The PDK used here is ASAP7 with modified .lib files: the timing, capacitance and power values were changed, while the .lef, .gds and wire RC files are unchanged. All results below are for the modified .lib, and differ from what the original PDK gives.

File: config.mk
export PLATFORM = asap7
export DESIGN_NAME = matmul_fp_tile_sched_flat
export DESIGN_NICKNAME = d
export VERILOG_FILES = /design/src/rtl/matmul_sched_pkg.sv /design/src/rtl/matmul_fp_tile_sched_if.sv /design/src/rtl/sched_delay_line.sv /design/src/rtl/matmul_fp_tile_sched.sv /design/src/flat_wrapper.sv
export SDC_FILE = /design/constraint.sdc
export NUM_CORES = 1
export LEC_CHECK = 0
export ABC_AREA = 1
export BC_NLDM_LIB_FILES = /design/modified/asap7sc7p5t_AO_RVT_FF_nldm_211120.lib /design/modified/asap7sc7p5t_INVBUF_RVT_FF_nldm_220122.lib /design/modified/asap7sc7p5t_OA_RVT_FF_nldm_211120.lib /design/modified/asap7sc7p5t_SIMPLE_RVT_FF_nldm_211120.lib /design/modified/asap7sc7p5t_SEQ_RVT_FF_nldm_220123.lib
export BUFFER_PORTS_ARGS = -buffer_cell BUFx4_ASAP7_75t_R
export CORE_ASPECT_RATIO = 1.75
export CORE_MARGIN = 1.5
export CORE_UTILIZATION = 60
export CORNER = BC
export DETAILED_ROUTE_END_ITERATION = 10
export GPL_TIMING_DRIVEN = 0
export HOLD_SLACK_MARGIN = 8.0
export PLACE_DENSITY_LB_ADDON = 0.2
export SYNTH_ARGS = -nofsm -noshare
export SYNTH_HDL_FRONTEND = slang
export SYNTH_SLANG_ARGS = --single-unit
File: constraint.sdc
# times in ps, capacitances in fF
create_clock -name i_clk -period 440 [get_ports i_clk]
set_clock_uncertainty 20 [all_clocks]
set_input_delay 88 -clock i_clk [delete_from_list [all_inputs] [get_ports i_clk]]
set_output_delay 88 -clock i_clk [all_outputs]
set_load 0.5 [all_outputs]
File: src/rtl/matmul_sched_pkg.sv
// matmul_sched_pkg: scheduler FSM state type and default parameter values shared by the tile scheduler files
package matmul_sched_pkg;
  localparam int CNT_W_DEF = 8;
  localparam int ADDR_W_DEF = 16;
  localparam int DP_LATENCY_DEF = 4;
  localparam int CREDITS_DEF = 4;
  typedef enum logic [1:0] {S_IDLE, S_RUN, S_DRAIN, S_DONE} state_e;
endpackage

File: src/rtl/matmul_fp_tile_sched_if.sv
// matmul_fp_tile_sched_if: job control in (start/counts/abort/pop), issue/address/write/status out; slave = scheduler, master = driver
interface matmul_fp_tile_sched_if import matmul_sched_pkg::*; #(
  parameter int CNT_W = CNT_W_DEF,
  parameter int ADDR_W = ADDR_W_DEF
);
  logic i_start;
  logic i_abort;
  logic i_c_pop;
  logic [CNT_W-1:0] i_row_tiles;
  logic [CNT_W-1:0] i_col_tiles;
  logic o_issue;
  logic o_c_we;
  logic o_busy;
  logic o_done;
  logic o_err;
  logic [CNT_W-1:0] o_a_addr;
  logic [CNT_W-1:0] o_b_addr;
  logic [ADDR_W-1:0] o_c_addr;
  modport slave (
    input i_start, i_row_tiles, i_col_tiles, i_abort, i_c_pop,
    output o_issue, o_a_addr, o_b_addr, o_c_we, o_c_addr, o_busy, o_done, o_err
  );
  modport master (
    output i_start, i_row_tiles, i_col_tiles, i_abort, i_c_pop,
    input o_issue, o_a_addr, o_b_addr, o_c_we, o_c_addr, o_busy, o_done, o_err
  );
endinterface

File: src/rtl/sched_delay_line.sv
// sched_delay_line: DEPTH-deep valid+address shift register (i_valid/i_addr in, o_valid/o_addr out DEPTH cycles later, o_pend = entries still behind the output stage)
module sched_delay_line #(
  parameter int DEPTH = 4,
  parameter int W = 16
) (
  input  logic         i_clk,
  input  logic         i_rst_n,
  input  logic         i_valid,
  input  logic [W-1:0] i_addr,
  output logic         o_valid,
  output logic [W-1:0] o_addr,
  output logic         o_pend
);
  logic [DEPTH-1:0] v_q, v_d;
  logic [DEPTH-1:0][W-1:0] a_q, a_d;
  always_comb begin
    v_d = '0;
    a_d = '0;
    o_pend = 1'b0;
    v_d[0] = i_valid;
    a_d[0] = i_addr;
    for (int k = 1; k < DEPTH; k++) begin
      v_d[k] = v_q[k-1];
      a_d[k] = a_q[k-1];
      o_pend = o_pend | v_q[k-1];
    end
  end
  always_ff @(posedge i_clk or negedge i_rst_n) begin
    if (!i_rst_n) begin
      v_q <= '0;
      a_q <= '0;
    end else begin
      v_q <= v_d;
      a_q <= a_d;
    end
  end
  assign o_valid = v_q[DEPTH-1];
  assign o_addr = a_q[DEPTH-1];
endmodule

File: src/rtl/matmul_fp_tile_sched.sv
// matmul_fp_tile_sched: row-major A/B tile issue scheduler with result-slot credits; ports i_clk, i_rst_n (async, low) and bus (slave modport: job control in, issue/write/status out)
module matmul_fp_tile_sched import matmul_sched_pkg::*; #(
  parameter int CNT_W = CNT_W_DEF,
  parameter int ADDR_W = ADDR_W_DEF,
  parameter int DP_LATENCY = DP_LATENCY_DEF,
  parameter int CREDITS = CREDITS_DEF
) (
  input logic i_clk,
  input logic i_rst_n,
  matmul_fp_tile_sched_if.slave bus
);
  localparam int CR_W = $clog2(CREDITS + 1);
  state_e state_q, state_d;
  logic pend_q, pend_d;
  logic err_q, err_d;
  logic [CNT_W-1:0] rows_q, rows_d, cols_q, cols_d, row_q, row_d, col_q, col_d;
  logic [CR_W-1:0] cred_q, cred_d;
  logic issue, last_col, full, dl_pend, c_we;
  logic [ADDR_W-1:0] issue_addr, c_addr;
  always_comb begin
    last_col = col_q == cols_q - 1'b1;
    full = cred_q == CR_W'(CREDITS);
    issue = state_q == S_RUN && cred_q != '0 && !bus.i_abort;
    issue_addr = ADDR_W'(row_q) * ADDR_W'(cols_q) + ADDR_W'(col_q);
    state_d = state_q;
    pend_d = pend_q;
    rows_d = rows_q;
    cols_d = cols_q;
    row_d = issue && last_col ? row_q + 1'b1 : row_q;
    col_d = issue ? (last_col ? '0 : col_q + 1'b1) : col_q;
    cred_d = issue && !bus.i_c_pop ? cred_q - 1'b1 : !issue && bus.i_c_pop && !full ? cred_q + 1'b1 : cred_q;
    err_d = err_q || (!issue && bus.i_c_pop && full);
    case (state_q)
      S_IDLE: begin
        if (pend_q) begin
          pend_d = 1'b0;
          state_d = rows_q == '0 || cols_q == '0 ? S_DONE : S_RUN;
        end else if (bus.i_start) begin
          pend_d = 1'b1;
          rows_d = bus.i_row_tiles;
          cols_d = bus.i_col_tiles;
          row_d = '0;
          col_d = '0;
        end
      end
      S_RUN: state_d = bus.i_abort || (issue && last_col && row_q == rows_q - 1'b1) ? S_DRAIN : S_RUN;
      S_DRAIN: state_d = dl_pend ? S_DRAIN : S_DONE;
      default: state_d = S_IDLE;
    endcase
  end
  always_ff @(posedge i_clk or negedge i_rst_n) begin
    if (!i_rst_n) begin
      state_q <= S_IDLE;
      pend_q <= 1'b0;
      err_q <= 1'b0;
      rows_q <= '0;
      cols_q <= '0;
      row_q <= '0;
      col_q <= '0;
      cred_q <= CR_W'(CREDITS);
    end else begin
      state_q <= state_d;
      pend_q <= pend_d;
      err_q <= err_d;
      rows_q <= rows_d;
      cols_q <= cols_d;
      row_q <= row_d;
      col_q <= col_d;
      cred_q <= cred_d;
    end
  end
  sched_delay_line #(.DEPTH(DP_LATENCY), .W(ADDR_W)) u_dl (
    .i_clk(i_clk),
    .i_rst_n(i_rst_n),
    .i_valid(issue),
    .i_addr(issue_addr),
    .o_valid(c_we),
    .o_addr(c_addr),
    .o_pend(dl_pend)
  );
  assign bus.o_issue = issue;
  assign bus.o_a_addr = row_q;
  assign bus.o_b_addr = col_q;
  assign bus.o_c_we = c_we;
  assign bus.o_c_addr = c_addr;
  assign bus.o_busy = state_q == S_RUN || state_q == S_DRAIN;
  assign bus.o_done = state_q == S_DONE;
  assign bus.o_err = err_q;
endmodule

File: src/flat_wrapper.sv
// flat-port wrapper written by rule: the top's interface ports become plain ports
module matmul_fp_tile_sched_flat import matmul_sched_pkg::*;
#(
  parameter int CNT_W = CNT_W_DEF,
  parameter int ADDR_W = ADDR_W_DEF,
  parameter int DP_LATENCY = DP_LATENCY_DEF,
  parameter int CREDITS = CREDITS_DEF
)
  (i_clk, i_rst_n, bus_i_start, bus_i_row_tiles, bus_i_col_tiles, bus_i_abort, bus_i_c_pop, bus_o_issue, bus_o_a_addr, bus_o_b_addr, bus_o_c_we, bus_o_c_addr, bus_o_busy, bus_o_done, bus_o_err);
  matmul_fp_tile_sched_if #(.CNT_W(CNT_W), .ADDR_W(ADDR_W)) bus_i ();
  input logic i_clk;
  input logic i_rst_n;
  input wire logic [$bits(bus_i.i_start)-1:0] bus_i_start;
  input wire logic [$bits(bus_i.i_row_tiles)-1:0] bus_i_row_tiles;
  input wire logic [$bits(bus_i.i_col_tiles)-1:0] bus_i_col_tiles;
  input wire logic [$bits(bus_i.i_abort)-1:0] bus_i_abort;
  input wire logic [$bits(bus_i.i_c_pop)-1:0] bus_i_c_pop;
  output wire logic [$bits(bus_i.o_issue)-1:0] bus_o_issue;
  output wire logic [$bits(bus_i.o_a_addr)-1:0] bus_o_a_addr;
  output wire logic [$bits(bus_i.o_b_addr)-1:0] bus_o_b_addr;
  output wire logic [$bits(bus_i.o_c_we)-1:0] bus_o_c_we;
  output wire logic [$bits(bus_i.o_c_addr)-1:0] bus_o_c_addr;
  output wire logic [$bits(bus_i.o_busy)-1:0] bus_o_busy;
  output wire logic [$bits(bus_i.o_done)-1:0] bus_o_done;
  output wire logic [$bits(bus_i.o_err)-1:0] bus_o_err;
  assign bus_i.i_start = bus_i_start;
  assign bus_i.i_row_tiles = bus_i_row_tiles;
  assign bus_i.i_col_tiles = bus_i_col_tiles;
  assign bus_i.i_abort = bus_i_abort;
  assign bus_i.i_c_pop = bus_i_c_pop;
  assign bus_o_issue = bus_i.o_issue;
  assign bus_o_a_addr = bus_i.o_a_addr;
  assign bus_o_b_addr = bus_i.o_b_addr;
  assign bus_o_c_we = bus_i.o_c_we;
  assign bus_o_c_addr = bus_i.o_c_addr;
  assign bus_o_busy = bus_i.o_busy;
  assign bus_o_done = bus_i.o_done;
  assign bus_o_err = bus_i.o_err;
  matmul_fp_tile_sched #(.CNT_W(CNT_W), .ADDR_W(ADDR_W), .DP_LATENCY(DP_LATENCY), .CREDITS(CREDITS)) u_core (.i_clk(i_clk), .i_rst_n(i_rst_n), .bus(bus_i));
endmodule
File: asap7_excerpts/config.mk
# From asap7/config.mk (excerpt)
# The design's config.mk overrides what is set with ?=.
export DONT_USE_CELLS          = *x1p*_ASAP7* *xp*_ASAP7*
export DONT_USE_CELLS          += SDF* ICG*
export PLACE_DENSITY ?= 0.60
export MIN_ROUTING_LAYER       ?= M2
export MIN_CLK_ROUTING_LAYER   ?= M4
export MAX_ROUTING_LAYER       ?= M7
File: asap7_excerpts/tech.lef
# From asap7/lef/asap7_tech_1x_201209.lef (excerpt)
LAYER M2
  TYPE ROUTING ;
  DIRECTION HORIZONTAL ;
  WIDTH 0.018 ;
  PITCH 0.045 0.036 ;
END M2
LAYER M3
  TYPE ROUTING ;
  DIRECTION VERTICAL ;
  PITCH 0.036 ;
  WIDTH 0.018 ;
END M3
LAYER M4
  TYPE ROUTING ;
  DIRECTION HORIZONTAL ;
  PITCH 0.048 ;
  WIDTH 0.024 ;
END M4
LAYER M5
  TYPE ROUTING ;
  DIRECTION VERTICAL ;
  PITCH 0.048 ;
  WIDTH 0.024 ;
END M5
LAYER M6
  TYPE ROUTING ;
  DIRECTION HORIZONTAL ;
  PITCH 0.064 ;
  WIDTH 0.032 ;
END M6
LAYER M7
  TYPE ROUTING ;
  DIRECTION VERTICAL ;
  PITCH 0.064 ;
  WIDTH 0.032 ;
  TYPE ROUTING ;
  DIRECTION VERTICAL ;
END M7
# From asap7/lef/asap7sc7p5t_28_R_1x_220121a.lef (excerpt)
SITE asap7sc7p5t
  CLASS CORE ;
  SIZE 0.054 BY 0.270 ;
END asap7sc7p5t
File: asap7_excerpts/setRC.tcl
# From asap7/setRC.tcl (excerpt)
# kohm/um and fF/um, for estimates until the routed wires are extracted.
set_layer_rc -layer M2 -resistance 4.62311E-02 -capacitance 1.84542E-01
set_layer_rc -layer M3 -resistance 3.63251E-02 -capacitance 1.53955E-01
set_layer_rc -layer M4 -resistance 2.03083E-02 -capacitance 1.89434E-01
set_layer_rc -layer M5 -resistance 1.93005E-02 -capacitance 1.71593E-01
set_layer_rc -layer M6 -resistance 1.18619E-02 -capacitance 1.76146E-01
set_layer_rc -layer M7 -resistance 1.25311E-02 -capacitance 1.47030E-01
set_wire_rc -signal -resistance 3.23151E-02 -capacitance 1.73323E-01
set_wire_rc -clock -resistance 5.13971E-02 -capacitance 1.44549E-01
File: asap7_excerpts/modified/cells.lib
/* modified .lib: these are not the original PDK's values */
/* An excerpt, not the whole library; the values are the modified ones that the flow read. Cells:
   for some kinds of gate, the type with the most total area after synthesis (run 1). Some cells of
   the worst setup path after layout (run 1) are included. Delay tables are given for some arcs of
   that path, cut to the rows and columns near its slews and loads. The other tables are samples,
   cut to their first index points. All files have the units and conditions of the first. Everything
   else is left out. */
/* /design/modified/asap7sc7p5t_AO_RVT_FF_nldm_211120.lib (modified) */
library (asap7sc7p5t_AO_RVT_FF_nldm_211120) {
  delay_model : table_lookup;
  capacitive_load_unit (1,ff);
  leakage_power_unit : "1pW";
  time_unit : "1ps";
  voltage_unit : "1V";
  nom_voltage : 0.77;
  lu_table_template (delay_template_7x7_x1) {
    variable_1 : input_net_transition;
    variable_2 : total_output_net_capacitance;
  }
  cell (AO21x1_ASAP7_75t_R) {
    area : 0.08748;
    leakage_power () {
      value : 71.3531;
    }
    pin (Y) {
      direction : output;
      function : "(A1 * A2) + (B)";
      timing () {
        related_pin : "A1";
        timing_sense : positive_unate;
        timing_type : combinational;
        cell_fall (delay_template_7x7_x1) {
          index_1 ("5, 10");
          index_2 ("0.72, 1.44");
          values ( \
            "10.1225, 11.6732", \
            "11.1822, 12.7319" \
          );
        }
      }
    }
    pin (A1) {
      direction : input;
      capacitance : 0.725409;
      rise_capacitance : 0.725409;
      fall_capacitance : 0.715568;
    }
    pin (A2) {
      direction : input;
      capacitance : 0.741982;
      rise_capacitance : 0.741982;
      fall_capacitance : 0.741781;
    }
    pin (B) {
      direction : input;
      capacitance : 0.742322;
      rise_capacitance : 0.733377;
      fall_capacitance : 0.742322;
    }
  }
}
/* /design/modified/asap7sc7p5t_INVBUF_RVT_FF_nldm_220122.lib (modified) */
library (asap7sc7p5t_INVBUF_RVT_FF_nldm_211120) {
  lu_table_template (delay_template_7x7_x1) {
    variable_1 : input_net_transition;
    variable_2 : total_output_net_capacitance;
  }
  cell (BUFx2_ASAP7_75t_R) {
    area : 0.0729;
    leakage_power () {
      value : 62.6246;
    }
    pin (Y) {
      direction : output;
      function : "A";
      timing () {
        related_pin : "A";
        timing_sense : positive_unate;
        timing_type : combinational;
        cell_rise (delay_template_7x7_x1) {
          index_1 ("5, 10, 20");
          index_2 ("2.88, 5.76, 11.52");
          values ( \
            "7.5729, 9.62345, 13.5035", \
            "8.34095, 10.3927, 14.2721", \
            "9.7001, 11.7467, 15.6255" \
          );
        }
      }
    }
    pin (A) {
      direction : input;
      capacitance : 0.571272;
      rise_capacitance : 0.571272;
      fall_capacitance : 0.570939;
    }
  }
  cell (INVx1_ASAP7_75t_R) {
    area : 0.04374;
    leakage_power () {
      value : 21.2005;
    }
    pin (Y) {
      direction : output;
      function : "!A";
      timing () {
        related_pin : "A";
        timing_sense : negative_unate;
        timing_type : combinational;
        cell_fall (delay_template_7x7_x1) {
          index_1 ("10, 20, 40");
          index_2 ("2.88, 5.76, 11.52");
          values ( \
            "10.0053, 15.8176, 27.505", \
            "12.6358, 18.6993, 30.3032", \
            "16.451, 23.9799, 35.9981" \
          );
        }
      }
    }
    pin (A) {
      direction : input;
      capacitance : 0.622182;
      rise_capacitance : 0.622147;
      fall_capacitance : 0.622182;
    }
  }
}
/* /design/modified/asap7sc7p5t_OA_RVT_FF_nldm_211120.lib (modified) */
library (asap7sc7p5t_OA_RVT_FF_nldm_211120) {
  lu_table_template (delay_template_7x7_x1) {
    variable_1 : input_net_transition;
    variable_2 : total_output_net_capacitance;
  }
  cell (OAI21x1_ASAP7_75t_R) {
    area : 0.11664;
    leakage_power () {
      value : 99.8163;
    }
    pin (Y) {
      direction : output;
      function : "(!A1 * !A2) + (!B)";
      timing () {
        related_pin : "A2";
        timing_sense : negative_unate;
        timing_type : combinational;
        cell_rise (delay_template_7x7_x1) {
          index_1 ("5, 10, 20");
          index_2 ("1.44, 2.88, 5.76");
          values ( \
            "6.55528, 9.10393, 14.1629", \
            "7.38403, 9.944, 15.0103", \
            "8.83048, 11.5981, 16.6892" \
          );
        }
      }
    }
    pin (A1) {
      direction : input;
      capacitance : 1.2516;
      rise_capacitance : 1.2516;
      fall_capacitance : 1.23717;
    }
    pin (A2) {
      direction : input;
      capacitance : 1.08971;
      rise_capacitance : 1.08839;
      fall_capacitance : 1.08971;
    }
    pin (B) {
      direction : input;
      capacitance : 1.39268;
      rise_capacitance : 1.39205;
      fall_capacitance : 1.39268;
    }
  }
}
/* /design/modified/asap7sc7p5t_SIMPLE_RVT_FF_nldm_211120.lib (modified) */
library (asap7sc7p5t_SIMPLE_RVT_FF_nldm_250407) {
  lu_table_template (delay_template_7x7) {
    variable_1 : input_net_transition;
    variable_2 : total_output_net_capacitance;
  }
  power_lut_template (power_template_7x7) {
    variable_1 : input_transition_time;
    variable_2 : total_output_net_capacitance;
  }
  cell (AND3x1_ASAP7_75t_R) {
    area : 0.08748;
    cell_leakage_power : 36.1101;
    leakage_power () {
      value : 36.1101;
    }
    pin (Y) {
      direction : output;
      function : "(A * B * C)";
      timing () {
        related_pin : "A";
        timing_sense : positive_unate;
        timing_type : combinational;
        cell_rise (delay_template_7x7) {
          index_1 ("5, 10, 20");
          index_2 ("0.72, 1.44, 2.88");
          values ( \
            "10.4224, 12.1163, 15.0087", \
            "11.2533, 12.9377, 15.8257", \
            "12.9003, 14.5936, 17.4907" \
          );
        }
      }
    }
    pin (A) {
      direction : input;
      capacitance : 0.705588;
      rise_capacitance : 0.704616;
      fall_capacitance : 0.705588;
    }
    pin (B) {
      direction : input;
      capacitance : 0.661443;
      rise_capacitance : 0.661443;
      fall_capacitance : 0.649378;
    }
    pin (C) {
      direction : input;
      capacitance : 0.69705;
      rise_capacitance : 0.69705;
      fall_capacitance : 0.684156;
    }
  }
  cell (FAx1_ASAP7_75t_R) {
    area : 0.20412;
    cell_leakage_power : 82.8951;
    leakage_power () {
      value : 82.8951;
    }
    pin (CON) {
      direction : output;
      function : "(!A * !B) + (!A * !CI) + (!B * !CI)";
      internal_power () {
        related_pin : "CI";
        rise_power (power_template_7x7) {
          index_1 ("5, 10, 20");
          index_2 ("0.72, 1.44");
          values ( \
            "0.614538, 0.61877", \
            "0.605494, 0.612131", \
            "0.591264, 0.600944" \
          );
        }
      }
    }
    pin (SN) {
      direction : output;
      function : "(A * B * !CI) + (A * !B * CI) + (!A * B * CI) + (!A * !B * !CI)";
      timing () {
        related_pin : "B";
        timing_sense : non_unate;
        timing_type : combinational;
        cell_fall (delay_template_7x7) {
          index_1 ("10, 20");
          index_2 ("0.72, 1.44, 2.88, 5.76, 11.52");
          values ( \
            "21.9118, 29.2642, 43.6124, 71.8202, 127.874", \
            "24.2342, 31.6209, 46.0113, 74.2634, 130.427" \
          );
        }
      }
    }
    pin (A) {
      direction : input;
      capacitance : 2.41107;
      rise_capacitance : 2.41107;
      fall_capacitance : 2.40885;
    }
    pin (B) {
      direction : input;
      capacitance : 2.64554;
      rise_capacitance : 2.64168;
      fall_capacitance : 2.64554;
    }
    pin (CI) {
      direction : input;
      capacitance : 1.94852;
      rise_capacitance : 1.94587;
      fall_capacitance : 1.94852;
    }
  }
  cell (NAND2x1_ASAP7_75t_R) {
    area : 0.08748;
    cell_leakage_power : 52.5764;
    leakage_power () {
      value : 52.5764;
    }
    pin (Y) {
      direction : output;
      function : "(!A) + (!B)";
      timing () {
        related_pin : "B";
        timing_sense : negative_unate;
        timing_type : combinational;
        cell_fall (delay_template_7x7) {
          index_1 ("5, 10, 20, 40, 80");
          index_2 ("0.72, 1.44");
          values ( \
            "3.09857, 4.03188", \
            "3.79091, 4.90858", \
            "4.59115, 6.07479", \
            "5.49845, 7.48952", \
            "6.40036, 8.97261" \
          );
        }
      }
    }
    pin (A) {
      direction : input;
      capacitance : 1.39188;
      rise_capacitance : 1.39188;
      fall_capacitance : 1.34845;
    }
    pin (B) {
      direction : input;
      capacitance : 1.39391;
      rise_capacitance : 1.39183;
      fall_capacitance : 1.39391;
    }
  }
  cell (NOR2x1_ASAP7_75t_R) {
    area : 0.08748;
    cell_leakage_power : 54.5888;
    leakage_power () {
      value : 54.5888;
    }
    pin (Y) {
      direction : output;
      function : "(!A * !B)";
      timing () {
        related_pin : "A";
        timing_sense : negative_unate;
        timing_type : combinational;
        cell_fall (delay_template_7x7) {
          index_1 ("5, 10, 20");
          index_2 ("0.72, 1.44, 2.88, 5.76");
          values ( \
            "4.38892, 5.51307, 7.68247, 11.9372", \
            "5.33899, 6.47426, 8.65658, 12.9292", \
            "6.78416, 8.22326, 10.6369, 14.9357" \
          );
        }
      }
    }
    pin (A) {
      direction : input;
      capacitance : 1.23107;
      rise_capacitance : 1.18961;
      fall_capacitance : 1.23107;
    }
    pin (B) {
      direction : input;
      capacitance : 1.24773;
      rise_capacitance : 1.24773;
      fall_capacitance : 1.24552;
    }
  }
  cell (OR4x1_ASAP7_75t_R) {
    area : 0.10206;
    cell_leakage_power : 79.2165;
    leakage_power () {
      value : 79.2165;
    }
    pin (Y) {
      direction : output;
      function : "(A) + (B) + (C) + (D)";
      timing () {
        related_pin : "A";
        timing_sense : positive_unate;
        timing_type : combinational;
        cell_rise (delay_template_7x7) {
          index_1 ("5, 10, 20");
          index_2 ("0.72, 1.44, 2.88");
          values ( \
            "5.43731, 6.55997, 8.66543", \
            "6.21421, 7.33822, 9.44984", \
            "7.28514, 8.43156, 10.5612" \
          );
        }
      }
    }
    pin (A) {
      direction : input;
      capacitance : 0.709484;
      rise_capacitance : 0.709484;
      fall_capacitance : 0.70781;
    }
    pin (B) {
      direction : input;
      capacitance : 0.662737;
      rise_capacitance : 0.650316;
      fall_capacitance : 0.662737;
    }
    pin (C) {
      direction : input;
      capacitance : 0.661321;
      rise_capacitance : 0.647639;
      fall_capacitance : 0.661321;
    }
    pin (D) {
      direction : input;
      capacitance : 0.680878;
      rise_capacitance : 0.666004;
      fall_capacitance : 0.680878;
    }
  }
  cell (TIEHIx1_ASAP7_75t_R) {
    area : 0.04374;
    cell_leakage_power : 0.873494;
    leakage_power () {
      value : 0.873494;
    }
    pin (H) {
      direction : output;
      function : "1";
    }
  }
  cell (XNOR2x2_ASAP7_75t_R) {
    area : 0.16038;
    pin (Y) {
      direction : output;
      function : "(A * B) + (!A * !B)";
      timing () {
        related_pin : "B";
        timing_sense : non_unate;
        timing_type : combinational;
        cell_rise (delay_template_7x7) {
          index_1 ("5, 10");
          index_2 ("1.44, 2.88");
          values ( \
            "12.7767, 14.2087", \
            "13.7012, 15.1289" \
          );
        }
      }
    }
    pin (A) {
      direction : input;
      capacitance : 1.23375;
      rise_capacitance : 1.22645;
      fall_capacitance : 1.23375;
    }
    pin (B) {
      direction : input;
      capacitance : 1.15635;
      rise_capacitance : 1.15635;
      fall_capacitance : 1.04677;
    }
  }
  cell (XOR2x2_ASAP7_75t_R) {
    area : 0.16038;
    cell_leakage_power : 85.1688;
    leakage_power () {
      value : 85.1688;
    }
    pin (Y) {
      direction : output;
      function : "(A * !B) + (!A * B)";
      internal_power () {
        related_pin : "B";
        rise_power (power_template_7x7) {
          index_1 ("5, 10");
          index_2 ("1.44, 2.88");
          values ( \
            "0.840128, 0.848902", \
            "0.832173, 0.84272" \
          );
        }
      }
    }
    pin (A) {
      direction : input;
      capacitance : 1.13524;
      rise_capacitance : 1.04734;
      fall_capacitance : 1.13524;
    }
    pin (B) {
      direction : input;
      capacitance : 1.23318;
      rise_capacitance : 1.23318;
      fall_capacitance : 1.22573;
    }
  }
}
/* /design/modified/asap7sc7p5t_SEQ_RVT_FF_nldm_220123.lib (modified) */
library (asap7sc7p5t_SEQ_RVT_FF_nldm_220123) {
  lu_table_template (delay_template_7x7) {
    variable_1 : input_net_transition;
    variable_2 : total_output_net_capacitance;
  }
  power_lut_template (passive_power_template_7x1) {
    variable_1 : input_transition_time;
  }
  cell (DFFASRHQNx1_ASAP7_75t_R) {
    area : 0.37908;
    leakage_power () {
      value : 102.962;
    }
    pin (QN) {
      direction : output;
      function : "IQN";
      timing () {
        related_pin : "CLK";
        timing_sense : non_unate;
        timing_type : rising_edge;
        cell_rise (delay_template_7x7) {
          index_1 ("10, 20");
          index_2 ("0.72, 1.44");
          values ( \
            "25.3829, 27.7207", \
            "27.1701, 29.5081" \
          );
        }
      }
    }
    pin (CLK) {
      direction : input;
      capacitance : 0.4629;
      rise_capacitance : 0.4629;
      fall_capacitance : 0.462721;
      internal_power () {
        when : "(!D * !RESETN * !SETN * !QN)";
        rise_power (passive_power_template_7x1) {
          index_1 ("5, 10, 20");
          values ( \
            "0.237495, 0.234059, 0.23073" \
          );
        }
      }
    }
    pin (D) {
      direction : input;
      capacitance : 0.573555;
      rise_capacitance : 0.573555;
      fall_capacitance : 0.57087;
    }
    pin (RESETN) {
      direction : input;
      capacitance : 0.738676;
      rise_capacitance : 0.738676;
      fall_capacitance : 0.736279;
    }
    pin (SETN) {
      direction : input;
      capacitance : 1.0713;
      rise_capacitance : 1.06914;
      fall_capacitance : 1.0713;
    }
    ff (IQN,IQNN) {
      clear : "!SETN";
      clocked_on : "CLK";
      next_state : "!D";
      preset : "!RESETN";
    }
  }
}
The following results are with the modified .lib, not the original.
# Word-level counts from Yosys, hierarchy flattened
# Cells that the tools add are included.
[classes] n_mux=18 reduce_logical=22 eq_ne=7 mul=1 magnitude_cmp=0 bitwise=3 addsub=7 n_div=0 shift=0
[op_table] operator="8-bit two-way mux" n=9
[op_table] operator="16-bit by 8-bit adder with 16-bit output" n=1
[op_table] operator="8-bit by 1-bit adder with 8-bit output, second input constant" n=2
[op_table] operator="8-bit equality test" n=2
[op_table] operator="8-bit zero test" n=2
[op_table] operator="8-bit by 8-bit multiplier with 16-bit output" n=1
[op_table] operator="8-bit by 1-bit subtractor with 8-bit output, second input constant" n=2
[op_table] operator="1-bit logical AND" n=8
[op_table] operator="2-bit two-way mux" n=3
[op_table] operator="3-bit two-way mux" n=2
[op_table] operator="2-bit case mux with 3 select lines" n=1
[op_table] operator="2-bit equality test, second input constant" n=2
[op_table] operator="1-bit zero test" n=4
[op_table] operator="1-bit logical OR" n=4
[op_table] operator="3-bit by 1-bit adder with 3-bit output, second input constant" n=1
[op_table] operator="3-bit equality test, second input constant" n=1
[op_table] operator="1-bit two-way mux" n=3
[op_table] operator="3-bit AND reduction" n=1
[op_table] operator="3-bit nonzero test" n=1
[op_table] operator="3-bit by 1-bit subtractor with 3-bit output, second input constant" n=1
[op_table] operator="2-bit by 1-bit equality test with 1-bit output, second input constant" n=1
[op_table] operator="2-bit zero test" n=1
[op_table] operator="2-bit by 1-bit inequality test with 1-bit output, second input constant" n=1
[op_table] operator="1-bit OR" n=2
[op_table] operator="other kinds (2)" n=2
[totals] mem_bits_ro=0 regBits=107 in_bits=21 wordCells=71 ram_bits=0 n_memories=0 out_inout_bits=37 latch_bits=0

# Logic depth before layout (Yosys ltp)
# Gate-level depths: netlist (run 1).
[logic_depth] depth_word=8 ltp_mapped=19 ltp_nobuf=18

# By module
# From an unflattened synthesis (run 1), not the netlist that was laid out.
[unflattened] hier_cells=695 hier_area_um2=99.071
[by_module_without_submodules] module="matmul_fp_tile_sched" area_per_inst_um2=69.940 cells_each=557 seq_area_each_um2=14.784 instances=1
[by_module_without_submodules] module="sched_delay_line" area_per_inst_um2=29.131 cells_each=138 seq_area_each_um2=25.777 instances=1

# Worst setup path before layout (run 1)
# No wires, ideal clock.
[synth_timing] path_kind="reg2reg" start="register u_core.row_q[4] (netlist: u_core.bus.o_a_addr[4])" end="register u_core.u_dl.a_q (netlist bit u_core.u_dl.a_d[30])" setup_ps=9.5 path_stages_with_launch=19 n_path_buf=1 synth_period_minus_slack_ps=342.1 required_time_ps=410.5 arrival_time_ps=312.5 setup_slack_ps=97.9 path_cell_list="DFFASRHQNx1 > BUFx2 > INVx1 > NAND2x1 > FAx1 > FAx1 > INVx1 > FAx1 > INVx1 > FAx1 > NOR2x1 > NOR2x1 > AOI22x1 > NAND2x1 > AO22x1 > OAI21x1 > NAND2x1 > AO21x1 > XNOR2x2"
[synth_via] elab_chain_len=2
[synth_rtl] element="start, declared" line="matmul_fp_tile_sched.sv:16" rtl="logic [CNT_W-1:0] rows_q, rows_d, cols_q, cols_d, row_q, row_d, col_q, col_d;"
[synth_rtl] element="start signal, assigned" line="matmul_fp_tile_sched.sv:67" rtl="row_q <= row_d;"
[synth_rtl] element="8-bit by 8-bit multiplier with 16-bit output" line="matmul_fp_tile_sched.sv:24" rtl="issue_addr = ADDR_W'(row_q) * ADDR_W'(cols_q) + ADDR_W'(col_q);"
[synth_rtl] element="16-bit by 8-bit adder with 16-bit output" line="matmul_fp_tile_sched.sv:24"
[synth_rtl] element="via u_core.issue_addr[14]" line="matmul_fp_tile_sched.sv:19" rtl="logic [ADDR_W-1:0] issue_addr, c_addr;"
[synth_rtl] element="end signal, assigned" line="sched_delay_line.sv:31" rtl="a_q <= '0;"
[synth_rtl] element="end signal, assigned" line="sched_delay_line.sv:34" rtl="a_q <= a_d;"
[synth_rtl] element="end, declared" line="sched_delay_line.sv:15" rtl="logic [DEPTH-1:0][W-1:0] a_q, a_d;"
# The timed path passes the listed nets, and every way through them passes these cells.
# A chain may end at the register's enable or synchronous reset.

# Worst setup path in the final report (run 1)
# Ends and elaborated chain as after synthesis.

# The excerpt's cells in the synthesized netlist (run 1)
[synth_cells_by_type] lib_cell="DFFASRHQNx1" n=107 area_um2=40.562
[synth_cells_by_type] lib_cell="XOR2x2" n=64 area_um2=10.264
[synth_cells_by_type] lib_cell="FAx1" n=41 area_um2=8.369
[synth_cells_by_type] lib_cell="NOR2x1" n=85 area_um2=7.436
[synth_cells_by_type] lib_cell="INVx1" n=168 area_um2=7.348
[synth_cells_by_type] lib_cell="NAND2x1" n=41 area_um2=3.587
[synth_cells_by_type] lib_cell="AND3x1" n=36 area_um2=3.149
[synth_cells_by_type] lib_cell="AO21x1" n=35 area_um2=3.062
[synth_cells_by_type] lib_cell="BUFx2" n=19 area_um2=1.385
[synth_cells_by_type] lib_cell="XNOR2x2" n=8 area_um2=1.283
[synth_cells_by_type] lib_cell="OAI21x1" n=7 area_um2=0.816
[synth_cells_by_type] lib_cell="OR4x1" n=4 area_um2=0.408
[synth_cells_by_type] lib_cell="TIEHIx1" n=1 area_um2=0.044
[synth_cells_by_type] lib_cell="types not in the excerpt (25)" n=84 area_um2=9.637
[synth_cells_by_type] lib_cell="all cells" n=700 area_um2=97.351

# Worst setup path after layout (run 1), arc by arc
# Extracted parasitics: loads include the wires, and delays are computed at the effective capacitance, not at the whole load.
[layout_launch] path_kind="reg2reg" launch_clock_arrival_ps=24.2
[layout_path_arcs] lib_cell="DFFASRHQNx1" pins="CLK to QN" edge_in_out="rise to rise" input_wire_delay_ps=0.0 input_transition_ps=12.0 load_fF=0.65 arc_delay_ps=25.5
[layout_path_arcs] lib_cell="BUFx2" pins="A to Y" edge_in_out="rise to rise" input_wire_delay_ps=0.1 input_transition_ps=8.3 load_fF=9.10 arc_delay_ps=11.6
[layout_path_arcs] lib_cell="INVx1" pins="A to Y" edge_in_out="rise to fall" input_wire_delay_ps=1.4 input_transition_ps=16.6 load_fF=10.01 arc_delay_ps=24.7
[layout_path_arcs] lib_cell="NAND2x1" pins="B to Y" edge_in_out="fall to rise" input_wire_delay_ps=2.7 input_transition_ps=49.7 load_fF=2.53 arc_delay_ps=14.1
[layout_path_arcs] lib_cell="FAx1" pins="A to SN" edge_in_out="rise to fall" input_wire_delay_ps=0.2 input_transition_ps=16.8 load_fF=2.33 arc_delay_ps=39.5
[layout_path_arcs] lib_cell="FAx1" pins="CI to SN" edge_in_out="fall to fall" input_wire_delay_ps=0.3 input_transition_ps=40.1 load_fF=0.70 arc_delay_ps=28.3
[layout_path_arcs] lib_cell="INVx1" pins="A to Y" edge_in_out="fall to rise" input_wire_delay_ps=0.1 input_transition_ps=19.9 load_fF=2.72 arc_delay_ps=13.6
[layout_path_arcs] lib_cell="FAx1" pins="B to SN" edge_in_out="rise to fall" input_wire_delay_ps=0.2 input_transition_ps=18.3 load_fF=0.65 arc_delay_ps=23.1
[layout_path_arcs] lib_cell="INVx1" pins="A to Y" edge_in_out="fall to rise" input_wire_delay_ps=0.0 input_transition_ps=14.8 load_fF=2.74 arc_delay_ps=12.1
[layout_path_arcs] lib_cell="FAx1" pins="B to SN" edge_in_out="rise to fall" input_wire_delay_ps=0.2 input_transition_ps=17.6 load_fF=3.91 arc_delay_ps=55.0
[layout_path_arcs] lib_cell="NOR2x1" pins="A to Y" edge_in_out="fall to rise" input_wire_delay_ps=0.2 input_transition_ps=64.1 load_fF=2.23 arc_delay_ps=12.5
[layout_path_arcs] lib_cell="NOR2x1" pins="A to Y" edge_in_out="rise to fall" input_wire_delay_ps=0.1 input_transition_ps=15.6 load_fF=1.60 arc_delay_ps=7.7
[layout_path_arcs] lib_cell="AOI22x1" pins="A2 to Y" edge_in_out="fall to rise" input_wire_delay_ps=0.1 input_transition_ps=8.7 load_fF=2.72 arc_delay_ps=10.3
[layout_path_arcs] lib_cell="NAND2x1" pins="B to Y" edge_in_out="rise to fall" input_wire_delay_ps=0.2 input_transition_ps=22.2 load_fF=0.62 arc_delay_ps=4.5
[layout_path_arcs] lib_cell="AO22x1" pins="B1 to Y" edge_in_out="fall to fall" input_wire_delay_ps=0.1 input_transition_ps=5.6 load_fF=2.67 arc_delay_ps=16.7
[layout_path_arcs] lib_cell="OAI21x1" pins="A2 to Y" edge_in_out="fall to rise" input_wire_delay_ps=0.4 input_transition_ps=13.3 load_fF=2.60 arc_delay_ps=9.9
[layout_path_arcs] lib_cell="NAND2x1" pins="B to Y" edge_in_out="rise to fall" input_wire_delay_ps=0.3 input_transition_ps=14.7 load_fF=0.81 arc_delay_ps=4.3
[layout_path_arcs] lib_cell="AO21x1" pins="A1 to Y" edge_in_out="fall to fall" input_wire_delay_ps=0.1 input_transition_ps=5.3 load_fF=1.34 arc_delay_ps=11.5
[layout_path_arcs] lib_cell="XNOR2x2" pins="B to Y" edge_in_out="fall to rise" input_wire_delay_ps=0.1 input_transition_ps=7.3 load_fF=0.63 arc_delay_ps=12.4
[layout_path_end] arrival_time_ps=368.3 required_time_ps=434.5 setup_slack_ps=66.3

The following results are with the modified .lib, not the original.
==> results.md, run 1 <==
- The flow ran to the end, and the final reports show no timing, DRC or antenna violations.
- For this run, the register share of the synthesized area comes to a little over two fifths.
- Wires add up to around 1600 µm.
- The number of core rows is 61.
- The maximum number of pins on one net before global-route repair is between 100 and 150.
- The number of pins exceeding their max-slew limit in the final report was 0.
- The first-pass GRT wire length is roughly 2700 µm.
- The count of buffers added on input and output ports is 57.
- The iteration count of the initial detailed-routing pass is 3.
- Summing over every cut layer, the via total after detailed routing is slightly above 6000.
- The final number of hold-violating endpoints is 0.
- The via count of the first global-routing pass is approximately 6300.
- The global-route total usage across every layer is just over 8%.
- The core occupancy in the finished layout is roughly three quarters.
- The H-tree was split into 3 levels.
- DFFASRHQNx1_ASAP7_75t_R takes more of the synthesized area than any other cell.
- The violation count after the first detailed-route iteration is roughly 160.
- The maximum vdd drop is between 6 and 7 mV.
- The global placer's final weighted congestion is between 0.5 and 0.6.
- The M4 layer usage reported by global route is under 10%.
- The fmax is about 2700 MHz.
- The top cell type's share of synthesized area is around two fifths.
- The setup slack at placement is a little under 70 ps.
- The clock sink total is 107.
- The category of cells accounting for the largest share of critical-path delay is adder cells.
- Sorting the synthesized cells by area gives the leading types as DFFASRHQNx1_ASAP7_75t_R (42%), XOR2x2_ASAP7_75t_R (11%), FAx1_ASAP7_75t_R (8.6%), NOR2x1_ASAP7_75t_R (7.6%), INVx1_ASAP7_75t_R (7.5%).
- The area enclosed by the die boundary is 251 µm².
- In this run the static leakage power is between 40 and 50 nW.
- After layout, the design draws a total of 0.00133 W.
- The slew at the pin with the worst max-slew slack is approximately 150 ps.
- The largest single stage delay on the critical path is approximately 55 ps.
- Counting stages on the worst path, the most repeated cell is FAx1_ASAP7_75t_R.
- The worst min-delay path category is reg2reg.
- The die is about 13 µm wide.
- The area of the core is 158 µm².
- The global-route track usage on M2 is between 10% and 20%.
- Of all nets on the critical path, the largest fanout is 8.
- A synthesized cell averages 0.139 µm².
- In the synthesized netlist the async set-or-reset flop fraction comes to 100%.
- After technology mapping, the gate count stands at 700.
- Using the TritonRoute via totals, the vias-per-cell ratio works out to about 5.5.
- The routing usage on M3 is a little over a fifth.
- The power density over the cells is 11000 mW/mm².
- The diode insertion count for antenna repair is 0.
- The HPWL after detailed placement is around 1300 µm.
- The total grt overflow is 0.
- Setup repair after global routing left no endpoint under its margin.
- Clock-pin slew was measured on the worst setup and hold paths at about 14 ps.
- The final setup slack of the worst path is about 66 ps.
- The maximum count of clock buffers along a single path is 2.
- For this run, the number of Yosys warnings is 1.
- For the worst setup path, the data required time is around 430 ps.
- The critical path in this run is classified as reg2reg.
- Setup violations remaining at the end of the flow were counted as 0.
- The netlist uses 38 different library cells.
- Of the cells placed in the final design, the portion with a size suffix greater than 1 is approximately 33%.
- Traced cell by cell, the critical path runs through BUFx2, INVx1, NAND2x1, FAx1, FAx1, INVx1, FAx1, INVx1, FAx1, NOR2x1, NOR2x1, AOI22x1, NAND2x1, AO22x1, OAI21x1, NAND2x1, AO21x1, XNOR2x2.
- The number of maximum-capacitance violations is 0.
- The height of the die is approximately 20 µm.
- The worst slew margin relative to its limit is 52.5%.
- For the final routed database, the setup TNS stands at 0 ps.
- The later pin in the worst-skew pair is clocked with a latency of 26 ps.
- On the critical path, the stage with the largest delay is an instance of FAx1_ASAP7_75t_R.
- By count the netlist is led by INVx1_ASAP7_75t_R (168), DFFASRHQNx1_ASAP7_75t_R (107), NOR2x1_ASAP7_75t_R (85).
- The CTS tree is built.
- At the end of the flow, the number of nets in the layout was between 1000 and 1500.
- The number of buffers and inverters on the critical path is 4.
- STA classifies the critical path endpoint as a flip-flop.
- The area growth from synthesis to layout is 23.9%.
- The cell sitting at the root of the clock tree is a BUFx4_ASAP7_75t_R.
- The clock buffer count from CTS is 9.
- For this configuration, the core starts out at a cell density of about three fifths.
- Summing all placed instances gives a cell area of 111 µm².
- The top-level port count is between 50 and 60.
- The post-route antenna net violation count is 0.
- Data on the critical path arrives at its endpoint at roughly 370 ps.
- Counting I/O delays and the setup requirement, the final critical path takes 374 ps.
- For this run, design rule violations remaining after detail routing come to 0.
- After synthesis the netlist holds a flip-flop and latch count of around 110.
- The final critical-path share of the clock period is between 80% and 90%.
- In the synthesized netlist the dominant register cell turns out to be DFFASRHQNx1_ASAP7_75t_R.
- In this run the cell area of the synthesized design comes to approximately 97 µm².
- Yosys instantiated no cell more often than INVx1_ASAP7_75t_R.
- The post-route standard cell area excluding fillers is around 120 µm².
- Dividing the detail-routed wire length by the instance count gives around 1.5 µm.
- The setup fix buffers added after clock tree synthesis is 0.
- The busiest layer in global routing is M3.
- STA classifies the critical path startpoint as a flip-flop.
## cell families after synthesis
group	synth area share [%]
xor gates and xnor gates	12.0
adders and majority gates	8.87
buffers and inverters	10.5
DFF	41.7
and+or+nand+nor	20.3
AOI/OAI and AO/OA	6.53
other	0.0449
## metal layers
| metal | vias to the layer above | wire length (µm) |
|---|---|---|
| M1 | 2398 | - |
| M5 | 0 | 41 |
| M4 | 34 | 97 |
| M7 | - | 0 |
| M2 | 3456 | 471 |
| M6 | 0 | 0 |
| M3 | 203 | 1010 |
## area by class of cell
| cell class | count | area (µm²) |
|---|---|---|
| sequential | 107 | 40.6 |
| clock buffer | 11 | 1.22 |
| fill | 840 | 37.7 |
| multi-input combinational | 392 | 46.5 |
| timing repair buffer | 157 | 13.1 |
| inverter | 175 | 7.98 |
| tap | 122 | 3.56 |
| clock inverter | 5 | 0.744 |
| buffer | 25 | 2.29 |
| tie | 107 | 4.68 |
## sequential cells by signal (all words and copies together), names as in the netlist
signal	cells
u_core.cols_q	8
u_core.state_q	2
u_core.u_dl.v_q	4
u_core.rows_q	8
u_core.u_dl.o_addr	16
u_core.u_dl.a_d	48
u_core.bus.o_b_addr	8
u_core.cred_q	3
u_core.bus.o_err	1
u_core.bus.o_a_addr	8
u_core.pend_q	1
## power breakdown
group,total (W),internal (W),leakage (nW),switching [W]
Sequential,0.000342,0.000290,6.08,0.0000520
Clock,0.000204,0.0000816,0.973,0.000123
Combinational,0.000785,0.000355,38.2,0.000430
Total,0.00133,0.000727,45.3,0.000605
## cell usage in the layout (no fill, tap or decap), types with 2 or more instances in the layout
| cell | instances |
|---|---|
| OAI21x1_ASAP7_75t_R | 7 |
| AO21x1_ASAP7_75t_R | 35 |
| OR4x1_ASAP7_75t_R | 4 |
| NOR2x2_ASAP7_75t_R | 2 |
| BUFx4_ASAP7_75t_R | 66 |
| BUFx2_ASAP7_75t_R | 120 |
| XOR2x2_ASAP7_75t_R | 64 |
| INVx1_ASAP7_75t_R | 168 |
| AO22x1_ASAP7_75t_R | 2 |
| NOR3x1_ASAP7_75t_R | 4 |
| NAND3x1_ASAP7_75t_R | 5 |
| INVx8_ASAP7_75t_R | 2 |
| AO32x1_ASAP7_75t_R | 4 |
| OR2x2_ASAP7_75t_R | 3 |
| NAND2x1_ASAP7_75t_R | 41 |
| INVx2_ASAP7_75t_R | 4 |
| FAx1_ASAP7_75t_R | 41 |
| DFFASRHQNx1_ASAP7_75t_R | 107 |
| XNOR2x2_ASAP7_75t_R | 8 |
| AO221x1_ASAP7_75t_R | 2 |
| TIEHIx1_ASAP7_75t_R | 107 |
| AOI21x1_ASAP7_75t_R | 6 |
| AND2x2_ASAP7_75t_R | 28 |
| OA21x2_ASAP7_75t_R | 6 |
| AND3x1_ASAP7_75t_R | 36 |
| NOR2x1_ASAP7_75t_R | 85 |
| INVx5_ASAP7_75t_R | 4 |
| BUFx6f_ASAP7_75t_R | 3 |
| MAJx2_ASAP7_75t_R | 2 |
## worst min-delay path: cells and delay by family, from the launching register on
family / cells / cell delay (ps)
flops: 1 / 27
buf+inv: 2 / 10
## metrics by stage
step | std cells | hold slack [ps]
floorplan | 806 | 0.526
global placement | 985 | 0.574
detailed placement | 985 | 0.690
CTS | 1101 | 8.22
global route | 1101 | 9.40
finish | 1101 | 8.59
## repair_timing
action,CTS,global route
hold buffers,100,0
resized for setup,0,0
endpoints found under the hold margin,52,0
## path summary, 6_finish.rpt
kind                                   startpoint  depth (start not counted)                      to  slack, ps
min reg2reg                    u_core.u_dl.v_q[1]                          2      u_core.u_dl.v_q[2]          9
max in group asynchronous                 i_rst_n                          1        u_core.cred_q[2]        284
max                        u_core.bus.o_a_addr[4]                         18     u_core.u_dl.a_d[30]         66
min in group asynchronous                 i_rst_n                          1  u_core.u_dl.o_addr[15]         50
min                            u_core.u_dl.v_q[1]                          2      u_core.u_dl.v_q[2]          9
max reg2reg                u_core.bus.o_a_addr[4]                         18     u_core.u_dl.a_d[30]         66
No activity file was read; power rests on OpenSTA's default activity.
==> run 2, diff against run 1 <==
Clock period 440 ps to 370 ps, I/O delays scaled along.
The following results are with the modified .lib, not the original.
==> results.md, run 2 (synthesis results as in run 1) <==
- The first-pass GRT wire length is 2730 µm.
- From left edge to right edge, the die measures 12.6 µm.
- The final setup slack of the worst path is ~11 ps.
- The register with the most flip-flops in the layout has 48 of them.
- The via count of the first global-routing pass was between 6000 and 7000.
- The diode insertion count for antenna repair is 0.
- From synthesis to final layout, the design area changed by 24.4%.
- The total of fill cells in the finished design is 840.
- The delay of the slowest cell on the worst path is roughly 50 ps.
- The placed instances occupy a cell area of about 110 µm².
- The later pin in the worst-skew pair is clocked with a latency of 26 ps.
- Dividing the detail-routed wire length by the instance count gives approximately 1.5 µm.
- The post-route standard cell area excluding fillers is approximately 120 µm².
- The critical path is of the reg2reg type.
- The worst setup path is captured at a flip-flop.
- In the routed layout, each cell is associated on average with a via count of about 5.5.
- The highest fanout seen on the critical path is 9.
- The top-level port count is 58.
- The H-tree was split into 3 levels.
- The static power due to leakage is 45.9 nW.
- The library cell used most frequently in the layout, excluding fill and tap cells, is INVx1_ASAP7_75t_R.
- TritonCTS built the clock tree.
- The run finished with clean final reports.
- The number of I/O port buffers is 57.
- Setup repair after global routing left no endpoint under its margin.
- The worst slew margin relative to its limit is about 53%.
- The clock buffer count from CTS is 9.
- Hold timing on the final database bottoms out at a slack of ~8.6 ps.
- The number of instances resized during post-cts repair is 0.
- Clock tree synthesis selected as its root buffer the cell BUFx4_ASAP7_75t_R.
- The final number of hold-violating endpoints is 0.
- The critical path goes through BUFx6f, INVx1, NAND2x1, FAx1, FAx1, XOR2x2, AND3x1, FAx1, INVx1, FAx1, OR2x2, AOI22x1, NAND2x1, AO22x1, OAI21x1, NAND2x1, AO21x1, XNOR2x2.
- The effective utilization at floorplan is a little over 60%.
- The post-route antenna net violation count is 0.
- STA puts the critical path data arrival time at about 350 ps.
- The first TritonRoute pass finished after 4 iterations.
- In the layout the commonest cells are INVx1_ASAP7_75t_R (168), BUFx2_ASAP7_75t_R (120), DFFASRHQNx1_ASAP7_75t_R (107), TIEHIx1_ASAP7_75t_R (107), NOR2x1_ASAP7_75t_R (85).
- The total number of vias is approximately 6000.
- The height of the die is between 15 and 20 µm.
- The maximum vdd drop is roughly 7.4 mV.
- Entering global routing, the biggest net connects between 100 and 150 pins.
- The core region is approximately 160 µm².
- The global placer's final weighted congestion is between 0.5 and 0.6.
- The area enclosed by the die boundary is between 200 and 300 µm².
- For this run, design rule violations remaining after detail routing come to 0.
- The sort of element at the start of the critical path is a flip-flop.
- The clock transition at the register clock pins on the worst setup and hold paths after CTS is 15 ps.
- The number of nets in the final layout is ~1000.
- The tool flagged a number of max-cap violations equal to 0.
- The number of core rows is slightly above 60.
- Clock tree synthesis found a total of 107 sinks.
- The required arrival time at the worst endpoint is ~360 ps.
- The final critical-path share of the clock period is between 90 and 100%.
- Wires add up to about 1600 µm.
- The number of pins exceeding their max-slew limit in the final report is 0.
- After legalization and detailed placement, the total HPWL measured 1270 µm.
- The worst hold path belongs to the class reg2reg.
- The violation count after the first detailed-route iteration is about 160.
- The cell with the most instances on the worst path is FAx1_ASAP7_75t_R.
- The sum of internal, switching and leakage power is 0.00159 W.
- Global routing finished with a remaining overflow of 0.
- The global-route total usage across every layer is 8.25%.
- For the pin with the worst max-slew slack, the measured transition is 152 ps.
- The standard cell with the maximum stage delay on the critical path is FAx1_ASAP7_75t_R.
- No sink is reached through more buffers than the 2 on the longest clock path.
- The power density over the cells is ~13000 mW/mm².
- At the placement stage, the worst setup path has a slack of -1.69 ps.
- For this run, the top clock speed supported by timing is 2780 MHz.
- The final-report setup violation count is 0.
- The final critical path time including I/O delays and setup is 359 ps.
- The ratio of cells with drive above 1 in the final layout is 33.2%.
## run 2: per-layer routing
layer  share of wire [%]  wire length (µm)  GRT usage, %  vias to the layer above
M3                    62              1020          21.4                      215
M2                    29               468          13.5                     3442
M7                     0                 0             0                        -
M5                   2.5                41          2.23                        0
M4                   6.3               102          2.31                       36
M6                     0                 0             0                        0
M1                     -                 -             -                     2410
## run 2: path summary, 6_finish.rpt
check                                   start                      to  slack (ps)  cells past startpoint
setup / recovery             u_core.cols_q[1]     u_core.u_dl.a_d[30]          11                     18
hold / removal             u_core.u_dl.v_q[1]      u_core.u_dl.v_q[2]           9                      2
setup reg to reg             u_core.cols_q[1]     u_core.u_dl.a_d[30]          11                     18
hold reg to reg            u_core.u_dl.v_q[1]      u_core.u_dl.v_q[2]           9                      2
max in group asynchronous             i_rst_n        u_core.cred_q[2]         229                      1
min in group asynchronous             i_rst_n  u_core.u_dl.o_addr[15]          35                      1
## run 2: through the flow
step / cells / TNS (ps) / utilization, %
global route: 1107 / 0 / 76.5
CTS: 1103 / 0 / 76.3
finish: 1107 / 0 / 76.5
detailed placement: 985 / -1.69 / 70.3
floorplan: 806 / 0 / -
global placement: 985 / 0 / 70.3
## run 2: critical path, delay by kind of cell, from the launching register on
family,cells,cell delay (ps)
xor+xnor,2,35
flops,1,28
simple gates,5,48
compound gates,4,48
fa+ha+maj,4,121
buf+inv,3,43
## run 2: cell type report
| type | instances | area [µm²] | area share [%] |
|---|---|---|---|
| Clock inverter | 5 | 0.744 | 0.614 |
| Multi-Input combinational cell | 392 | 46.5 | 38.4 |
| Tie cell | 107 | 4.68 | 3.86 |
| Tap cell | 122 | 3.56 | 2.94 |
| Buffer | 25 | 2.29 | 1.89 |
| Timing Repair Buffer | 163 | 13.6 | 11.3 |
| Clock buffer | 11 | 1.22 | 1.01 |
| Inverter | 175 | 7.98 | 6.58 |
| Sequential cell | 107 | 40.6 | 33.5 |
## run 2: timing repair
item | in CTS | in global routing
pin swaps | 1 | 3
hold endpoints to repair | 52 | 0
setup buffers | 2 | 4
hold buffers | 100 | 0
setup endpoints to repair | 2 | 2
## run 2: report_power, final
part / switching [W] / leakage [nW] / total, W / internal (W)
Sequential: 0.0000618 / 6.08 / 0.000407 / 0.000345
Clock: 0.000146 / 0.973 / 0.000243 / 0.0000970
Combinational: 0.000513 / 38.9 / 0.000940 / 0.000427
Total: 0.000720 / 45.9 / 0.00159 / 0.000869
==> run 3, diff against run 2 <==
Settings changed: SYNTH_HIERARCHICAL from default to 1, SYNTH_MINIMUM_KEEP_SIZE from default to 0.
The following results are with the modified .lib, not the original.
==> results.md, run 3 <==
- The tree is rooted in a BUFx4_ASAP7_75t_R.
- just under 60 I/O pins were placed.
- The required arrival time at the worst endpoint is about 360 ps.
- TritonCTS built the clock tree.
- The standard cell with the maximum stage delay on the critical path is FAx1_ASAP7_75t_R.
- The total DRC errors in the routed layout is 0.
- The share of synthesized area in the top cell type comes to approximately two fifths.
- The area of the core is 162 µm².
- The power density over the cells is ~12000 mW/mm².
- Based on the critical path, the design can be clocked at up to approximately 2800 MHz.
- Counting flops and latches in the post-synthesis netlist gives about 110.
- The first detailed-routing pass took 4 iterations.
- CTS saw about 110 sinks.
- Clock latency on the worst-skew pair, taken at its later pin, is 25 ps.
- After clock tree synthesis, the clock-pin slew on the worst setup and hold paths is roughly 11 ps.
- The most instantiated library cell after synthesis is INVx1_ASAP7_75t_R.
- The average instance area after synthesis is approximately 0.14 µm².
- Global routing consumed, on the M4 layer, 2.26% of the routing resources.
- In this run the remaining antenna-violating nets after routing total 0.
- The total number of vias is 6056.
- The worst setup path is captured at a flip-flop.
- The worst hold path belongs to the class reg2reg.
- The flow ran to the end, and the final reports show no timing, DRC or antenna violations.
- The maximum count of clock buffers along a single path is 2.
- The number of synthesis warnings is 34.
- Synthesis instantiated 44 different standard cells from the library.
- The via density per instance is ~5.5.
- The routed design uses a little over 1000 µm of M3 wire.
- The post-route netlist has about a third of its cells at a drive strength greater than 1.
- The maximum vdd drop is roughly 7.0 mV.
- For this design the static power due to leakage is roughly 47 nW.
- By startpoint and endpoint, the worst setup path is classified as reg2reg.
- In this run the core area contains 62 standard-cell rows.
- For this run, the share of the core covered by cells in the final layout is 75.7%.
- Setup repair after global routing left no endpoint under its margin.
- The cell with the most instances on the worst path is FAx1_ASAP7_75t_R.
- The capture point of the worst reg-to-reg path is u_core/u_dl/a_d[30].
- The commonest cells after synthesis are INVx1_ASAP7_75t_R (154), DFFASRHQNx1_ASAP7_75t_R (107), NOR2x1_ASAP7_75t_R (84).
- The kind of cell with the highest combined delay along the critical path is adder cells.
- Across the run, the number of max-cap violations was 0.
- The area enclosed by the die boundary is between 200 and 300 µm².
- The highest fanout seen on the critical path is 8.
- Together, buffers and inverters on the worst path number 5.
- For the pin with the worst max-slew slack, the measured transition is ~170 ps.
- The global placer's final weighted congestion is between 0.5 and 0.6.
- In this run the critical register-to-register path is launched from u_core/bus.o_a_addr[5].
- The H-tree generated during clock tree synthesis spans 3 levels.
- The maximum number of pins on one net before global-route repair is roughly 110.
- For hold timing, the worst endpoint is u_core/u_dl/v_q[2].
- Counting instances, the worst hold path has a depth of 1.
- The clock buffer count from CTS is 9.
- In this run the most used layer during global routing was M3.
- In the layout the commonest cells are INVx1_ASAP7_75t_R (154), BUFx2_ASAP7_75t_R (112), DFFASRHQNx1_ASAP7_75t_R (107), TIEHIx1_ASAP7_75t_R (107), NOR2x1_ASAP7_75t_R (84).
- The global-route total usage across every layer is 8.22%.
- Summing internal, switching and leakage power gives about 0.0015 W.
- The total grt overflow is 0.
- The routed wire length is approximately 1600 µm.
- Relative to the synthesized area, the layout overhead comes to 23.6%.
- The final critical path time including I/O delays and setup is 352 ps.
- Of the synthesized area, sequential elements account for between 40% and 50%.
- The count of buffers added on input and output ports is 57.
- Detailed placement finished with a half-perimeter wire length of between 1000 and 1500 µm.
- The final setup slack of the worst path is ~18 ps.
- On the final layout, the worst hold slack is ~9.5 ps.
- Global routing consumed, on the M3 layer, about a fifth of the routing resources.
- The placed instances occupy a cell area of 113 µm².
- The beginning of the worst hold path is u_core/u_dl/v_q[1].
- For flop-to-flop paths, the worst setup slack is ~18 ps.
- The register with the most flip-flops in the layout has 48 of them.
- The violation count after the first detailed-route iteration is 156.
- Setup violations remaining at the end of the flow were counted as 0.
- STA classifies the critical path startpoint as a flip-flop.
- For this run, asynchronously set or reset flops after synthesis account for 100%.
- Global routing used about 14% of the available M2 tracks.
- In this design, the stage delay of the slowest critical-path cell is between 30 and 40 ps.
- In the finished design, the share of the clock period the worst path needs comes to a little over nine tenths.
- The synthesized instance count is 695.
- In the final routing, the length of wire on M2 measures 452 µm.
- In this run the vertical extent of the chip is around 20 µm.
- The first-pass GRT wire length is 2780 µm.
- The data arrival time of the worst path is about 350 ps.
- The setup slack at placement is -5.36 ps.
- Detailed routing placed a total of around 100 µm of wire on M4.
- Leaving out fill and tap cells, the most frequent cell in the layout is INVx1_ASAP7_75t_R.
- The mapped netlist covers approximately 99 µm².
- After the last flow step, the layout net total stands at slightly above 1000.
- Among all flip-flop cells after synthesis, the most frequent one is DFFASRHQNx1_ASAP7_75t_R.
- In this run the horizontal extent of the chip is 12.7 µm.
- The post-route standard cell area excluding fillers is approximately 120 µm².
- After detailed routing, the average wire length per cell comes to 1.47 µm.
- The via count of the first global-routing pass came to approximately 6300.
- The synthesized design spends more area on one cell type than any other, namely DFFASRHQNx1_ASAP7_75t_R.
- The final number of hold-violating endpoints is 0.
- The number of pins exceeding their max-slew limit in the final report was 0.
- The signal on the critical path passes through BUFx2, INVx1, NAND2x1, FAx1, FAx1, INVx1, FAx1, INVx1, FAx1, BUFx3, XOR2x2, NAND2x1, NOR2x1, AOI221x1, OAI21x1, NAND2x1, AO21x2, OAI21x1, XOR2x1.
- The effective utilization at floorplan is around 61%.
- Sorting the synthesized cells by area gives the leading types as DFFASRHQNx1_ASAP7_75t_R (41%), XOR2x2_ASAP7_75t_R (9.9%), FAx1_ASAP7_75t_R (8.4%), NOR2x1_ASAP7_75t_R (7.4%), INVx1_ASAP7_75t_R (6.8%).
- The number of cells on the worst reg-to-reg path is 19.
- The worst slew margin relative to its limit is a little under half.
- The repair_antennas step left the layout with diodes totalling 0.
[run 3: metrics by stage]
| stage | TNS [ps] | std cells |
|---|---|---|
| floorplan | 0 | 800 |
| CTS | 0 | 1096 |
| global route | 0 | 1101 |
| global placement | 0 | 981 |
| detailed placement | -11.2 | 981 |
| finish | 0 | 1101 |
[run 3: worst max path at each step]
stage | startpoint | end | slack, ps | depth (start not counted)
2_1_floorplan | u_core/bus.o_a_addr[5] | u_core/u_dl/a_d[28] | 27 | 18
3_3_place_gp | u_core/bus.o_a_addr[5] | u_core/u_dl/a_d[30] | 2 | 18
3_5_place_dp | u_core/bus.o_a_addr[5] | u_core/u_dl/a_d[30] | -5 | 18
4_1_cts | u_core/bus.o_a_addr[5] | u_core/u_dl/a_d[29] | 1 | 15
5_1_grt | u_core/bus.o_a_addr[5] | u_core/u_dl/a_d[30] | 3 | 19
6_report | u_core/bus.o_a_addr[5] | u_core/u_dl/a_d[30] | 18 | 19
[run 3: report_power, final]
group	switching, W	total, W	internal (W)
clock	0.000138	0.000217	0.0000790
sequential	0.0000643	0.000389	0.000324
combinational	0.000465	0.000852	0.000387
[run 3: logic make-up (layout without fill, tap and decap cells)]
group	after synthesis	in the layout	synth area share [%]
buf+inv	194	371	10.7
flops	107	107	40.9
simple gates	211	211	20.4
fa+ha+maj	43	43	8.71
other cells	2	107	0.0883
compound gates	62	62	6.67
xor+xnor	76	76	12.5
[run 3: layout make-up]
cell class              count  area [µm²]
flip-flops and latches    107        40.6
tie cells                 107        4.68
inverters                 171        8.02
well taps                 124        3.62
clock inverters             5       0.656
clock buffers              11        1.06
repair buffers            161        13.5
multi-input cells         392        47.8
plain buffers              23        2.58
fillers                   872        39.3
[run 3: what timing repair did]
action / in CTS / in global routing
endpoints found under the hold margin: 49 / 0
setup buffers: 2 / 5
pin swaps: 1 / 2
resized for setup: 0 / 0
setup endpoints to repair: 3 / 7
hold buffers: 97 / 0
[run 3: metal layers]
| layer | share of wire, % | up-vias |
|---|---|---|
| M1 | - | 2374 |
| M2 | 28 | 3411 |
| M3 | 63 | 234 |
| M4 | 6.4 | 37 |
| M5 | 2.4 | 0 |
| M6 | 0 | 0 |
| M7 | 0 | - |
